==> config.mk <==
export PLATFORM = ihp-sg13g2
export DESIGN_NAME = uart_rx_core
export DESIGN_NICKNAME = d
export VERILOG_FILES = /design/src/rtl/uart_pkg.sv /design/src/rtl/uart_rx_fifo.sv /design/src/rtl/uart_rx_core.sv
export SDC_FILE = /design/constraint.sdc
export NUM_CORES = 1
export LEC_CHECK = 0
export BUFFER_PORTS_ARGS = -buffer_cell sg13g2_buf_1
export CAP_MARGIN = 20
export CORE_MARGIN = 18
export CORE_UTILIZATION = 55
export CTS_CLUSTER_SIZE = 8
export DETAILED_ROUTE_END_ITERATION = 10
export GPL_TIMING_DRIVEN = 0
export MAX_ROUTING_LAYER = Metal4
export PLACE_DENSITY = 0.79
export SYNTH_ARGS = -nofsm -noshare
export SYNTH_HDL_FRONTEND = slang
export SYNTH_SLANG_ARGS = --single-unit
==> constraint.sdc <==
create_clock -name clk_i -period 1.5 [get_ports clk_i]
set_input_delay 0.075 -clock clk_i [delete_from_list [all_inputs] [get_ports clk_i]]
set_output_delay 0.075 -clock clk_i [all_outputs]
set_load 0.02 [all_outputs]
==> src/rtl/uart_pkg.sv <==
// Shared definitions for the UART receive/transmit cores: FSM states, register
// addresses, status bit positions and the oversampling divider.
package uart_pkg;

    typedef enum logic [2:0] {
        ST_IDLE  = 3'd0,
        ST_START = 3'd1,
        ST_DATA  = 3'd2,
        ST_STOP  = 3'd3,
        ST_BREAK = 3'd4
    } rx_state_e;

    localparam logic [3:0] UART_ADDR_DATA = 4'd0;
    localparam logic [3:0] UART_ADDR_STAT = 4'd1;

    localparam int STAT_NEMPTY = 0;
    localparam int STAT_OVR    = 1;
    localparam int STAT_FERR   = 2;
    localparam int STAT_FULL   = 3;

    // Clock cycles per 16x oversampling tick, rounded to nearest.
    function automatic int uart_div(input int clk_freq, input int baud_rate);
        return (clk_freq + 8 * baud_rate) / (16 * baud_rate);
    endfunction

endpackage

==> src/rtl/uart_rx_fifo.sv <==
// Synchronous receive FIFO with extra pointer wrap bit for full/empty; a push
// while full is accepted only when a pop frees the slot in the same cycle.
module uart_rx_fifo #(
    parameter int DEPTH = 8
) (
    input  logic       clk_i,
    input  logic       arst_n_i,
    input  logic       push,
    input  logic [7:0] wdata,
    input  logic       pop,
    output logic [7:0] rdata,
    output logic       full,
    output logic       empty
);

    localparam int AW = $clog2(DEPTH);
    localparam int PW = AW + 1;

    logic [7:0]    mem [DEPTH];
    logic [PW-1:0] wr_ptr;
    logic [PW-1:0] rd_ptr;
    logic          do_push;
    logic          do_pop;

    assign empty   = (wr_ptr == rd_ptr);
    assign full    = (wr_ptr[AW] != rd_ptr[AW]) && (wr_ptr[AW-1:0] == rd_ptr[AW-1:0]);
    assign do_pop  = pop && !empty;
    assign do_push = push && (!full || do_pop);
    assign rdata   = mem[rd_ptr[AW-1:0]];

    always_ff @(posedge clk_i or negedge arst_n_i) begin
        if (!arst_n_i) begin
            wr_ptr <= '0;
            rd_ptr <= '0;
        end else begin
            if (do_push) wr_ptr <= wr_ptr + 1'b1;
            if (do_pop)  rd_ptr <= rd_ptr + 1'b1;
        end
    end

    always_ff @(posedge clk_i) begin
        if (do_push) mem[wr_ptr[AW-1:0]] <= wdata;
    end

endmodule

==> src/rtl/uart_rx_core.sv <==
// 8N1 UART receiver with Avalon-MM register access. UART_RX_FIFO_EN selects a
// FIFO_DEPTH-entry FIFO; otherwise a single holding register buffers bytes.
//
// state    | meaning
// ---------+---------------------------------------------------------
// ST_IDLE  | line idle, waiting for a falling edge
// ST_START | start bit; confirm low at mid-bit or drop as a glitch
// ST_DATA  | sample 8 data bits at mid-bit, LSB first
// ST_STOP  | sample stop bit; push byte or flag framing error
// ST_BREAK | framing error seen, wait for the line to return high
module uart_rx_core
    import uart_pkg::*;
#(
    parameter int CLK_FREQ   = 100_000_000,
    parameter int BAUD_RATE  = 115_200,
    parameter int FIFO_DEPTH = 8
) (
    input  logic       clk_i,
    input  logic       arst_n_i,
    input  logic [3:0] avms_address_i,
    input  logic       avms_read_i,
    input  logic       avms_write_i,
    input  logic [7:0] avms_writedata_i,
    output logic [7:0] avms_readdata_o,
    input  logic       uart_rxd_i,
    output logic       irq_o
);

    localparam int DIV = uart_div(CLK_FREQ, BAUD_RATE);
    localparam int DW  = $clog2(DIV + 1);

    logic          rxd_meta;
    logic          rxd_sync;
    logic          rxd_prev;
    logic          fall;
    logic [DW-1:0] div_cnt;
    logic [3:0]    tick_idx;
    logic          tick;
    logic          samp;
    logic          start_det;
    rx_state_e     state;
    rx_state_e     state_nxt;
    logic [2:0]    bit_cnt;
    logic [7:0]    shreg;
    logic          shift_en;
    logic          frame_push;
    logic          ferr_set;
    logic          buf_pop;
    logic          buf_full;
    logic          buf_empty;
    logic [7:0]    buf_rdata;
    logic          ovr;
    logic          ferr;
    logic          ovr_set;
    logic          stat_clr;
    logic [7:0]    stat;
    logic [7:0]    rd_mux;
    logic          wdata_unused;

    always_ff @(posedge clk_i or negedge arst_n_i) begin
        if (!arst_n_i) begin
            rxd_meta <= 1'b1;
            rxd_sync <= 1'b1;
            rxd_prev <= 1'b1;
        end else begin
            rxd_meta <= uart_rxd_i;
            rxd_sync <= rxd_meta;
            rxd_prev <= rxd_sync;
        end
    end

    assign fall      = rxd_prev & ~rxd_sync;
    assign start_det = (state == ST_IDLE) && fall;

    // Free-running tick timer, re-phased on each start edge so that
    // tick_idx 7 lands mid-bit.
    assign tick = (div_cnt == '0);
    assign samp = tick && (tick_idx == 4'd7);

    always_ff @(posedge clk_i or negedge arst_n_i) begin
        if (!arst_n_i) begin
            div_cnt  <= DW'(DIV - 1);
            tick_idx <= '0;
        end else if (start_det) begin
            div_cnt  <= DW'(DIV - 1);
            tick_idx <= '0;
        end else if (tick) begin
            div_cnt  <= DW'(DIV - 1);
            tick_idx <= tick_idx + 1'b1;
        end else begin
            div_cnt  <= div_cnt - 1'b1;
        end
    end

    always_ff @(posedge clk_i or negedge arst_n_i) begin
        if (!arst_n_i) begin
            state   <= ST_IDLE;
            bit_cnt <= '0;
            shreg   <= '0;
        end else begin
            state <= state_nxt;
            if (start_det) begin
                bit_cnt <= '0;
            end else if (shift_en) begin
                bit_cnt <= bit_cnt + 1'b1;
                shreg   <= {rxd_sync, shreg[7:1]};
            end
        end
    end

    always_comb begin
        state_nxt  = state;
        shift_en   = 1'b0;
        frame_push = 1'b0;
        ferr_set   = 1'b0;
        case (state)
            ST_IDLE: begin
                if (fall) state_nxt = ST_START;
            end
            ST_START: begin
                if (samp) state_nxt = rxd_sync ? ST_IDLE : ST_DATA;
            end
            ST_DATA: begin
                if (samp) begin
                    shift_en = 1'b1;
                    if (bit_cnt == 3'd7) state_nxt = ST_STOP;
                end
            end
            ST_STOP: begin
                if (samp) begin
                    if (rxd_sync) begin
                        frame_push = 1'b1;
                        state_nxt  = ST_IDLE;
                    end else begin
                        ferr_set   = 1'b1;
                        state_nxt  = ST_BREAK;
                    end
                end
            end
            ST_BREAK: begin
                if (rxd_sync) state_nxt = ST_IDLE;
            end
            default: state_nxt = ST_IDLE;
        endcase
    end

    assign buf_pop = avms_read_i && (avms_address_i == UART_ADDR_DATA) && !buf_empty;

`ifdef UART_RX_FIFO_EN
    uart_rx_fifo #(
        .DEPTH (FIFO_DEPTH)
    ) u_fifo (
        .clk_i    (clk_i),
        .arst_n_i (arst_n_i),
        .push     (frame_push),
        .wdata    (shreg),
        .pop      (buf_pop),
        .rdata    (buf_rdata),
        .full     (buf_full),
        .empty    (buf_empty)
    );
`else
    localparam int fifo_depth_unused = FIFO_DEPTH;

    logic [7:0] hold_data;
    logic       hold_valid;

    always_ff @(posedge clk_i or negedge arst_n_i) begin
        if (!arst_n_i) begin
            hold_data  <= '0;
            hold_valid <= 1'b0;
        end else if (frame_push && (!hold_valid || buf_pop)) begin
            hold_data  <= shreg;
            hold_valid <= 1'b1;
        end else if (buf_pop) begin
            hold_valid <= 1'b0;
        end
    end

    assign buf_rdata = hold_data;
    assign buf_full  = hold_valid;
    assign buf_empty = !hold_valid;
`endif

    // A pop in the same cycle frees the slot, so that push is not an overrun.
    assign ovr_set  = frame_push && buf_full && !buf_pop;
    assign stat_clr = avms_write_i && (avms_address_i == UART_ADDR_STAT);

    always_ff @(posedge clk_i or negedge arst_n_i) begin
        if (!arst_n_i) begin
            ovr  <= 1'b0;
            ferr <= 1'b0;
        end else begin
            ovr  <= ovr_set  | (ovr  & ~(stat_clr & avms_writedata_i[STAT_OVR]));
            ferr <= ferr_set | (ferr & ~(stat_clr & avms_writedata_i[STAT_FERR]));
        end
    end

    assign wdata_unused = ^{avms_writedata_i[7:3], avms_writedata_i[0]};

    always_comb begin
        stat              = '0;
        stat[STAT_NEMPTY] = !buf_empty;
        stat[STAT_OVR]    = ovr;
        stat[STAT_FERR]   = ferr;
        stat[STAT_FULL]   = buf_full;
    end

    always_comb begin
        rd_mux = '0;
        case (avms_address_i)
            UART_ADDR_DATA: if (!buf_empty) rd_mux = buf_rdata;
            UART_ADDR_STAT: rd_mux = stat;
            default:        rd_mux = '0;
        endcase
    end

    always_ff @(posedge clk_i or negedge arst_n_i) begin
        if (!arst_n_i) begin
            avms_readdata_o <= '0;
        end else if (avms_read_i) begin
            avms_readdata_o <= rd_mux;
        end
    end

    assign irq_o = !buf_empty;

endmodule

==> impl_metrics.tcl, run 1 <==
set metrics [dict create \
    clk-insertion-delay-late_ns 0.23 \
    routed_via_density 6.27 \
    antenna_found_initial 0 \
    grt_max_degree 9 \
    sequential_area_share_after_synthesis_pct 63.9 \
    cp_max_fo 8 \
    post_cts_resized 0 \
    min_from "avms_writedata_i[2]" \
    cts_htree_levels 3 \
    netlist_area_sq_mm 0.00353 \
    required_ns 1.61 \
    synth_common_cells "sg13g2_dfrbpq_1 (46), sg13g2_nor2_1 (19), sg13g2_mux2_1 (15)" \
    synth.most_common_cell "sg13g2_dfrbpq_1" \
    instances_no_fill 216 \
    drt_first_iter_violations 65 \
    setup.worst_path.start_class "flop" \
    timing.critical_path.cells "nand3b_1 -> nor3_2 -> nand4_1 -> nand2b_1 -> buf_4 -> mux2_1" \
    timing.max_cap.violations 0 \
    floorplan.core_area_sq_mm 0.00602 \
    synth.yosys.warnings 1 \
    num_rows 20 \
    die_h_um 116 \
    drt_wl_total_mm 5.23 \
    fillCellCount 268 \
    dp_cells 198 \
    critical_path_sink_type "flop" \
    place_area_sq_mm 0.00373 \
    dpl_hpwl_mm 3.86 \
    tritoncts "done" \
    layout.area.seq_sq_mm 0.00225 \
    syn_to_final_growth_pct 11.5 \
    start_util_pct 58.5 \
    numCtsBuffers 9 \
    critical-path-max-stage-delay_ns 0.23 \
    cpLargestDelayFamily "simple AND/OR/NAND/NOR gates" \
    yosys.area.top_type_share_pct 63.9 \
    cellPowerDensity_mw_per_mm2 647 \
    syn_nets 187 \
    cts_root_cell "sg13g2_buf_4" \
    ir_worst_vdd_v 0.00256 \
    cp_num_cells 6 \
    insertedDiodeCount 0 \
    buffer_ports.inserted 19 \
    timing.slew.headroom_pct 86.2 \
    crit_path_top_delay_cell "sg13g2_nand3b_1" \
    worst_pin_slew_ns 0.347 \
    worst_reg2reg_path_length_in_cells 6 \
    min-delay-path-class "input port to flop" \
    drc_violations_left 0 \
    gp_congestion 0.646 \
    reg2reg_to "buf_rdata[3]$_DFFE_PN0P_" \
    gr-total-overflow 0 \
    unrepaired_setup_endpoints_after_global_routing "false" \
    crit_type "flop to flop" \
    synth.distinct_cells 23 \
    cts.clk_slew.worst_paths_ns 0.04 \
    cts.sinks 46 \
    final.setup.tns_ns 0 \
    timing.final.crit_share_pct 89.9 \
    clk_path_buf_depth 2 \
    num-nets-final 233 \
    final_design_area_excluding_fillers_sq_mm 0.00393 \
    synth_flop_cell "sg13g2_dfrbpq_1" \
    synthesis.instances 170 \
    die_width_um 116 \
    cp-startpoint "div_cnt[0]$_DFF_PN1_" \
    p_leak_nw 155 \
    report.final.hold_viol_count 0 \
    layout-drive-gt1-share_pct 5.56 \
    drt.antenna.violating_nets 0 \
    syn-mean-instance-area_sq_um 20.7 \
    cell_type_contributing_the_most_total_cell_area_after_synthesis "sg13g2_dfrbpq_1" \
    max_fanout_violation_count 0 \
    maxSlewViolCount 0 \
    finalClockSkew_ns 0.00508 \
    timing.final.setup_violations 0 \
    global_route_wire_length_before_repair_mm 8.68 \
    worstPathBufferInverterCount 1 \
    routed-wl-metal4_um 187 \
    wl_metal3_mm 2.26 \
    multi_input_area_sq_mm 0.00117 \
    synth_area_leaders "sg13g2_dfrbpq_1 (64%), sg13g2_mux2_1 (7.7%), sg13g2_nor2_1 (3.9%)" \
    critPathCapture "buf_rdata[3]$_DFFE_PN0P_" \
    time_the_worst_path_needs_with_i_o_delays_and_setup_ns 1.35 \
    first_global_vias 1409 \
    floorplan.die_area_sq_mm 0.0135 \
    firstDrtPassIters 4 \
    globalRouteTotalUtil_pct 8.05 \
    routedLengthmetal2_mm 2.78 \
    detail_route.wl_per_cell_um 24.2 \
    fmaxAchievable_mhz 742 \
    yosys_register_bits 46 \
    cp.arrival_ns 1.46 \
    register_to_register_setup_slack_ns 0.15 \
    tapCellCount 0 \
    worst_r2r_startpoint "div_cnt[0]$_DFF_PN1_" \
    via_count 1354 \
    io_pins 26 \
    outcome "finished clean" \
]
power by group:
| part | internal, mW | switching [mW] |
|---|---|---|
| combinational | 0.0903 | 0.105 |
| sequential | 1.80 | 0.0655 |
| clock | 0.224 | 0.255 |
| total | 2.12 | 0.425 |
layout by cell type, fill, tap and decap left out, drive strengths merged, types with 3 or more instances in the layout:
cell type,count
a22oi,5
mux2,15
o21ai,9
dfrbpq,46
nor3,5
nand2b,4
buf,46
nand3b,3
nand2,13
inv,16
nor2,19
xnor2,8
nand3,10
nand4,5
worst min-delay path by stage:
stage                              end  slack [ns]  depth (start not counted)
finish                  ferr$_DFF_PN0_        0.09                          4
detailed placement  rxd_meta$_DFF_PN1_        0.18                          2
floorplan           rxd_meta$_DFF_PN1_        0.13                          1
CTS                     ferr$_DFF_PN0_        0.09                          4
global placement    rxd_meta$_DFF_PN1_        0.18                          2
global route            ferr$_DFF_PN0_        0.10                          4
flip-flops by register name (all words and copies together) (netlist names):
register / flops
rxd_sync: 1
ferr: 1
div_cnt: 6
state: 3
ovr: 1
avms_readdata_o: 8
rxd_meta: 1
buf_rdata: 8
shreg: 8
rxd_prev: 1
tick_idx: 4
bit_cnt: 3
buf_full: 1
repair_timing:
action | 4_1_cts | 5_1_grt
setup buffers | 0 | 6
hold buffers | 1 | 0
setup endpoints to repair | 0 | 12
hold endpoints to repair | 1 | 0
logic make-up (layout without fill, tap and decap cells):
logic type | count (synthesis) | in the layout | synth area share (%)
mux | 15 | 15 | 7.72
buf+inv | 17 | 63 | 2.99
simple gates | 67 | 67 | 17.1
xor+xnor | 10 | 10 | 4.12
flops | 46 | 46 | 63.9
compound gates | 15 | 15 | 4.11
worst register-to-register path: cells and delay by family, from the launching register on:
kind | cells | stage delay [ns]
mux | 1 | 0.14
simple gates | 4 | 0.78
flops | 1 | 0.21
buf+inv | 1 | 0.11
per-layer routing:
metal / vias to the layer above / share of wire [%] / global-route usage, %
Metal3: 25 / 43 / 8.76
Metal4: 0 / 3.6 / 0
Metal5: - / 0 / -
Metal2: 621 / 53 / 15.2
Metal1: 708 / - / -
cell type report:
cell class / instances / area share (%)
flip-flops and latches: 46 / 57.3
multi-input cells: 107 / 29.7
repair buffers: 35 / 6.69
clock buffers: 9 / 3.32
inverters: 14 / 1.94
plain buffers: 3 / 0.739
clock inverters: 2 / 0.277
stage by stage:
step                      hold slack (ns)  total power, mW  setup WS, ns  utilization (%)
after floorplan                     0.126             2.00         0.338                -
after global placement              0.183             2.05         0.156             60.8
after detailed placement            0.184             2.07         0.129             61.9
after CTS                          0.0909             2.55         0.112             64.5
after global routing                0.101             2.63        0.0201             65.2
final                              0.0921             2.54         0.152             65.2
Power figures use the tool's default switching activity.
==> inputs of run 2 (changes only) <==
--- a/config.mk
+++ b/config.mk
@@ -14,6 +14,7 @@
 export GPL_TIMING_DRIVEN = 0
 export MAX_ROUTING_LAYER = Metal4
 export PLACE_DENSITY = 0.79
+export SETUP_SLACK_MARGIN = 0.4
 export SYNTH_ARGS = -nofsm -noshare
 export SYNTH_HDL_FRONTEND = slang
 export SYNTH_SLANG_ARGS = --single-unit
==> run 2 against run 1 <==
Critical path depth up 2; fmax up 12%; clock skew increased by 0.0028 ns; final cell count grew 7.9%; sequential power about the same; register-to-register slack better by 0.15 ns; routed wire length rose by 8.5%; total power increased by 2.4%; global-route usage increased by 0.073 points; non-clock buffer count grew 17; first-iteration DRC count grew to 2.5 times the previous value; worst setup slack gained 0.15 ns; critical endpoint is now state[2]$_DFFE_PN0P_; largest power group unchanged; highest routed layer unchanged.
==> impl_metrics.tcl, run 2 (synthesis results as in run 1) <==
set metrics [dict create \
    final_common_cell "sg13g2_buf_1" \
    totalPowerFinal_mw 2.60 \
    multi_input_area_sq_mm 0.00121 \
    ir_worst_vdd_v 0.00321 \
    grt_max_degree 9 \
    gr-total-overflow 0 \
    die_width_um 116 \
    cts_root_cell "sg13g2_buf_4" \
    detail_route.wl_per_cell_um 24.3 \
    global_route_wire_length_before_repair_mm 8.91 \
    outcome "finished clean" \
    timing.max_cap.violations 0 \
    tritoncts "done" \
    worst_pin_slew_ns 0.277 \
    start_util_pct 58.5 \
    unrepaired_setup_endpoints_after_global_routing "true" \
    cp_max_fo 4 \
    floorplan.die_area_sq_mm 0.0135 \
    critical_path_sink_type "flop" \
    cellInternalPower_mw 2.16 \
    finalClockSkew_ns 0.00789 \
    via_count 1406 \
    num-nets-final 250 \
    num_rows 20 \
    cts_htree_levels 3 \
    firstDrtPassIters 4 \
    fmaxAchievable_mhz 831 \
    time_the_worst_path_needs_with_i_o_delays_and_setup_ns 1.20 \
    critical_path.most_common_cell "sg13g2_buf_1" \
    setup.worst_path.start_class "flop" \
    cellPowerDensity_mw_per_mm2 624 \
    insertedDiodeCount 0 \
    crit_type "flop to flop" \
    layout-drive-gt1-share_pct 14.6 \
    antenna_found_initial 0 \
    timing.final.crit_share_pct 80.2 \
    final_cell_mix "sg13g2_buf_1 (45), sg13g2_dfrbpq_1 (41), sg13g2_nor2_1 (18)" \
    clk_path_buf_depth 2 \
    drt_first_iter_violations 165 \
    io_pins 26 \
    buffer_ports.inserted 19 \
    layout.area.seq_sq_mm 0.00226 \
    gp_congestion 0.633 \
    syn_to_final_growth_pct 18.3 \
    p_leak_nw 142 \
    floorplan.core_area_sq_mm 0.00602 \
    die_h_um 116 \
    clock_power_share_pct 18.4 \
    sequentialPowerShare_pct 72.1 \
    final.setup.tns_ns 0 \
    critical-path-max-stage-delay_ns 0.25 \
    timing.slew.headroom_pct 89.0 \
    drt.antenna.violating_nets 0 \
    timing.critical_path.cells "nand3b_1 -> buf_4 -> buf_1 -> nor3_2 -> and4_2 -> buf_1 -> a22oi_1 -> nor2b_1" \
    first_global_vias 1436 \
    crit_path_top_delay_cell "sg13g2_and4_2" \
    cts.sinks 46 \
    power.combinational.fraction_pct 9.5 \
    max_fanout_violation_count 0 \
    swShare_pct 17.1 \
    report.final.hold_viol_count 0 \
    dpl_hpwl_mm 3.99 \
    total_switching_power_mw 0.445 \
    clk-insertion-delay-late_ns 0.22 \
    routed_via_density 6.03 \
    maxSlewViolCount 0 \
    required_ns 1.59 \
    timing.final.setup_violations 0 \
    drt_wl_total_mm 5.67 \
    cp.arrival_ns 1.30 \
    fillCellCount 264 \
    cts.clk_slew.worst_paths_ns 0.05 \
    tapCellCount 0 \
    min-delay-path-class "input port to flop" \
    globalRouteTotalUtil_pct 8.12 \
    drc_violations_left 0 \
    numCtsBuffers 9 \
]
[run 2: area by class of cell]
class / count / area share, %
buffer: 3 / 0.957
clock buffer: 9 / 3.13
clock inverter: 2 / 0.261
inverter: 14 / 1.87
multi-input combinational: 107 / 29.0
sequential: 46 / 54.2
timing repair buffer: 52 / 10.5
[run 2: stage by stage]
step           utilization (%)  hold WS, ns  area, sq um  setup WS [ns]  cells
2_1_floorplan                -        0.126         3530          0.341    170
3_3_place_gp              60.8        0.182         3660          0.157    189
3_5_place_dp              61.9        0.185         3730          0.146    198
4_1_cts                   66.9       0.0922         4030          0.343    222
5_1_grt                   69.2        0.112         4170          0.209    233
6_report                  69.2       0.0989         4170          0.297    233
[run 2: metal layers]
layer | global-route usage, % | part of all wire, % | vias to the layer above | wire [um]
Metal5 | - | 0 | - | 0
Metal4 | 0 | 3.0 | 0 | 170
Metal3 | 8.79 | 43 | 35 | 2410
Metal2 | 15.4 | 54 | 634 | 3090
Metal1 | - | - | 737 | -
[run 2: worst max-delay path: cells and delay by family, from the launching register on]
family | cells | cell delay [ns]
AO/OA/AOI/OAI | 1 | 0.07
buffers and inverters | 3 | 0.27
flip-flops | 1 | 0.19
AND/OR/NAND/NOR | 4 | 0.54
[run 2: worst paths after layout]
path | startpoint | to | slack (ns) | cells after the start
min | avms_writedata_i[2] | ferr$_DFF_PN0_ | 0.1 | 4
min reg2reg | rxd_meta$_DFF_PN1_ | rxd_sync$_DFF_PN1_ | 0.20 | 0
max in group asynchronous | arst_n_i | div_cnt[0]$_DFF_PN1_ | 0.94 | 3
max | div_cnt[1]$_DFF_PN0_ | state[2]$_DFFE_PN0P_ | 0.30 | 8
min in group asynchronous | arst_n_i | shreg[7]$_DFFE_PN0P_ | 0.20 | 2
max reg2reg | div_cnt[1]$_DFF_PN0_ | state[2]$_DFFE_PN0P_ | 0.30 | 8
[run 2: repair_timing]
item,4_1_cts,5_1_grt
pin swaps,9,12
resized for setup,12,13
setup buffers,12,11
setup endpoints to repair,30,29
hold endpoints to repair,1,0
hold buffers,1,0
[run 2: power groups by stage]
stage / logic [mW] / clock network, mW / registers, mW
floorplan: 0.124 / 0 / 1.88
global placement: 0.164 / 0 / 1.89
detailed placement: 0.183 / 0 / 1.89
CTS: 0.216 / 0.492 / 1.87
global route: 0.272 / 0.533 / 1.88
finish: 0.247 / 0.480 / 1.88
==> inputs of run 3 (changes only) <==
--- a/config.mk
+++ b/config.mk
@@ -8,12 +8,12 @@
 export BUFFER_PORTS_ARGS = -buffer_cell sg13g2_buf_1
 export CAP_MARGIN = 20
 export CORE_MARGIN = 18
-export CORE_UTILIZATION = 55
+export CORE_UTILIZATION = 51
 export CTS_CLUSTER_SIZE = 8
 export DETAILED_ROUTE_END_ITERATION = 10
 export GPL_TIMING_DRIVEN = 0
 export MAX_ROUTING_LAYER = Metal4
-export PLACE_DENSITY = 0.79
+export PLACE_DENSITY = 0.77
 export SETUP_SLACK_MARGIN = 0.4
 export SYNTH_ARGS = -nofsm -noshare
 export SYNTH_HDL_FRONTEND = slang
==> constraint.sdc (replaced) <==
create_clock -name clk_i -period 1 [get_ports clk_i]
set_input_delay 0.05 -clock clk_i [delete_from_list [all_inputs] [get_ports clk_i]]
set_output_delay 0.05 -clock clk_i [all_outputs]
set_load 0.02 [all_outputs]
==> run 3 against run 2 <==
The flow now finishes with violations (negative setup slack); critical path type unchanged; non-clock buffer count grew 2; worst setup slack lost 0.45 ns; clock skew grew 0.00067 ns; critical path depth shrank 2; largest power group unchanged; combinational power grew 53%; sequential power grew 51%.
==> impl_metrics.tcl, run 3 (synthesis results as in run 1) <==
set metrics [dict create \
    wl_metal3_mm 2.41 \
    totalPowerFinal_mw 3.98 \
    layout-drive-gt1-share_pct 27.3 \
    final.setup.tns_ns -2.53 \
    time_the_worst_path_needs_with_i_o_delays_and_setup_ns 1.15 \
    final_cell_mix "sg13g2_buf_1 (35), sg13g2_dfrbpq_1 (30), sg13g2_dfrbpq_2 (16)" \
    worst_slack_ns -0.149 \
    cts_root_cell "sg13g2_buf_4" \
    violations "negative setup slack" \
    drt.antenna.violating_nets 0 \
    globalRouteTotalUtil_pct 8.19 \
    drt_first_iter_violations 115 \
    timing.max_cap.violations 0 \
    numCtsBuffers 9 \
    cp.arrival_ns 1.26 \
    syn_to_final_growth_pct 26.2 \
    finalClockSkew_ns 0.00856 \
    gr-total-overflow 0 \
    routed_via_density 6.31 \
    antenna_found_initial 0 \
    gp_congestion 0.556 \
    firstDrtPassIters 4 \
    fmaxAchievable_mhz 870 \
    cp_max_fo 8 \
    min-delay-path-class "input port to flop" \
    maxSlewViolCount 0 \
    first_global_vias 1454 \
    drt_wl_total_mm 5.90 \
    grt_max_degree 9 \
    max_fanout_violation_count 0 \
    dpl_hpwl_mm 4.09 \
    cts.clk_slew.worst_paths_ns 0.05 \
    timing.final.setup_violations 28 \
    crit_type "flop to flop" \
    ir_worst_vdd_v 0.00654 \
    report.final.hold_viol_count 0 \
    tritoncts "done" \
    floorplan.core_area_sq_mm 0.00655 \
    cts_htree_levels 3 \
    cts.sinks 46 \
    timing.slew.headroom_pct 90.2 \
    global_route_wire_length_before_repair_mm 9.26 \
    routed-wl-metal4_um 336 \
    routedLengthmetal2_mm 3.15 \
    drc_violations_left 0 \
    final_common_cell "sg13g2_buf_1" \
    clk-insertion-delay-late_ns 0.23 \
    buffer_ports.inserted 19 \
    timing.final.crit_share_pct 115 \
    worst_pin_slew_ns 0.245 \
    outcome "complete, but fails checks" \
    die_width_um 119 \
    via_count 1501 \
    setup.worst_path.start_class "flop" \
    unrepaired_setup_endpoints_after_global_routing "true" \
    insertedDiodeCount 0 \
    num-nets-final 252 \
    critical_path_sink_type "flop" \
    required_ns 1.11 \
    register_to_register_setup_slack_ns -0.15 \
    clk_path_buf_depth 2 \
    tapCellCount 0 \
    num_rows 21 \
    detail_route.wl_per_cell_um 24.8 \
    io_pins 26 \
    floorplan.die_area_sq_mm 0.0142 \
    cellPowerDensity_mw_per_mm2 895 \
    p_leak_nw 165 \
    die_h_um 119 \
    start_util_pct 53.8 \
]
-- run 3: changes by cell type in the layout (fill, tap and decap cells not counted), sizes merged --
cell	delta
buf	+5
-- run 3: cell type report --
class | instances | area, sq um
Buffer | 3 | 56.2
Clock buffer | 12 | 152
Clock inverter | 2 | 10.9
Fill cell | 288 | 2100
Inverter | 14 | 81.6
Multi-Input combinational cell | 107 | 1230
Sequential cell | 46 | 2280
Timing Repair Buffer | 54 | 640
-- run 3: path summary, 6_finish.rpt --
kind	start	endpoint	depth (start not counted)
worst min-delay path	avms_writedata_i[2]	ferr$_DFF_PN0_	4
worst max register to register	tick_idx[2]$_DFFE_PN0P_	buf_rdata[6]$_DFFE_PN0P_	6
worst max-delay path	tick_idx[2]$_DFFE_PN0P_	buf_rdata[6]$_DFFE_PN0P_	6
worst min register to register	rxd_meta$_DFF_PN1_	rxd_sync$_DFF_PN1_	0
max in group asynchronous	arst_n_i	avms_readdata_o[7]$_DFFE_PN0P_	4
min in group asynchronous	arst_n_i	state[2]$_DFFE_PN0P_	2
-- run 3: worst max-delay path: stages (launching register included) --
cell             delay, ns
sg13g2_dfrbpq_1       0.23
sg13g2_nand2b_1       0.14
sg13g2_nor2_2         0.10
sg13g2_nand4_1        0.16
sg13g2_nand2b_1       0.14
sg13g2_buf_8          0.11
sg13g2_mux2_1         0.14
-- run 3: report_power, final --
part           switching (mW)  internal, mW
clock network           0.407         0.371
registers              0.0974          2.73
logic                   0.180         0.197
-- run 3: through the flow --
stage / utilization, % / hold slack, ns / cells / area [sq um] / worst slack (ns)
2_1_floorplan: - / 0.101 / 170 / 3580 / -0.155
3_3_place_gp: 56.7 / 0.159 / 189 / 3720 / -0.328
3_5_place_dp: 57.7 / 0.161 / 198 / 3780 / -0.358
4_1_cts: 64.4 / 0.0546 / 231 / 4220 / -0.161
5_1_grt: 67.9 / 0.0571 / 238 / 4450 / -0.202
6_report: 67.9 / 0.0597 / 238 / 4450 / -0.149
-- run 3: metal layers --
layer / part of all wire (%) / track usage [%] / up-vias
Metal5: 0 / - / -
Metal4: 5.7 / 0 / 0
Metal3: 41 / 8.21 / 59
Metal2: 53 / 16.4 / 698
Metal1: - / - / 744
-- run 3: timing repair --
item | CTS | global route
setup buffers | 18 | 7
hold buffers | 1 | 0
endpoints found under the setup margin | 58 | 52
pin swaps | 15 | 12
endpoints found under the hold margin | 1 | 0
gates resized for setup | 30 | 26
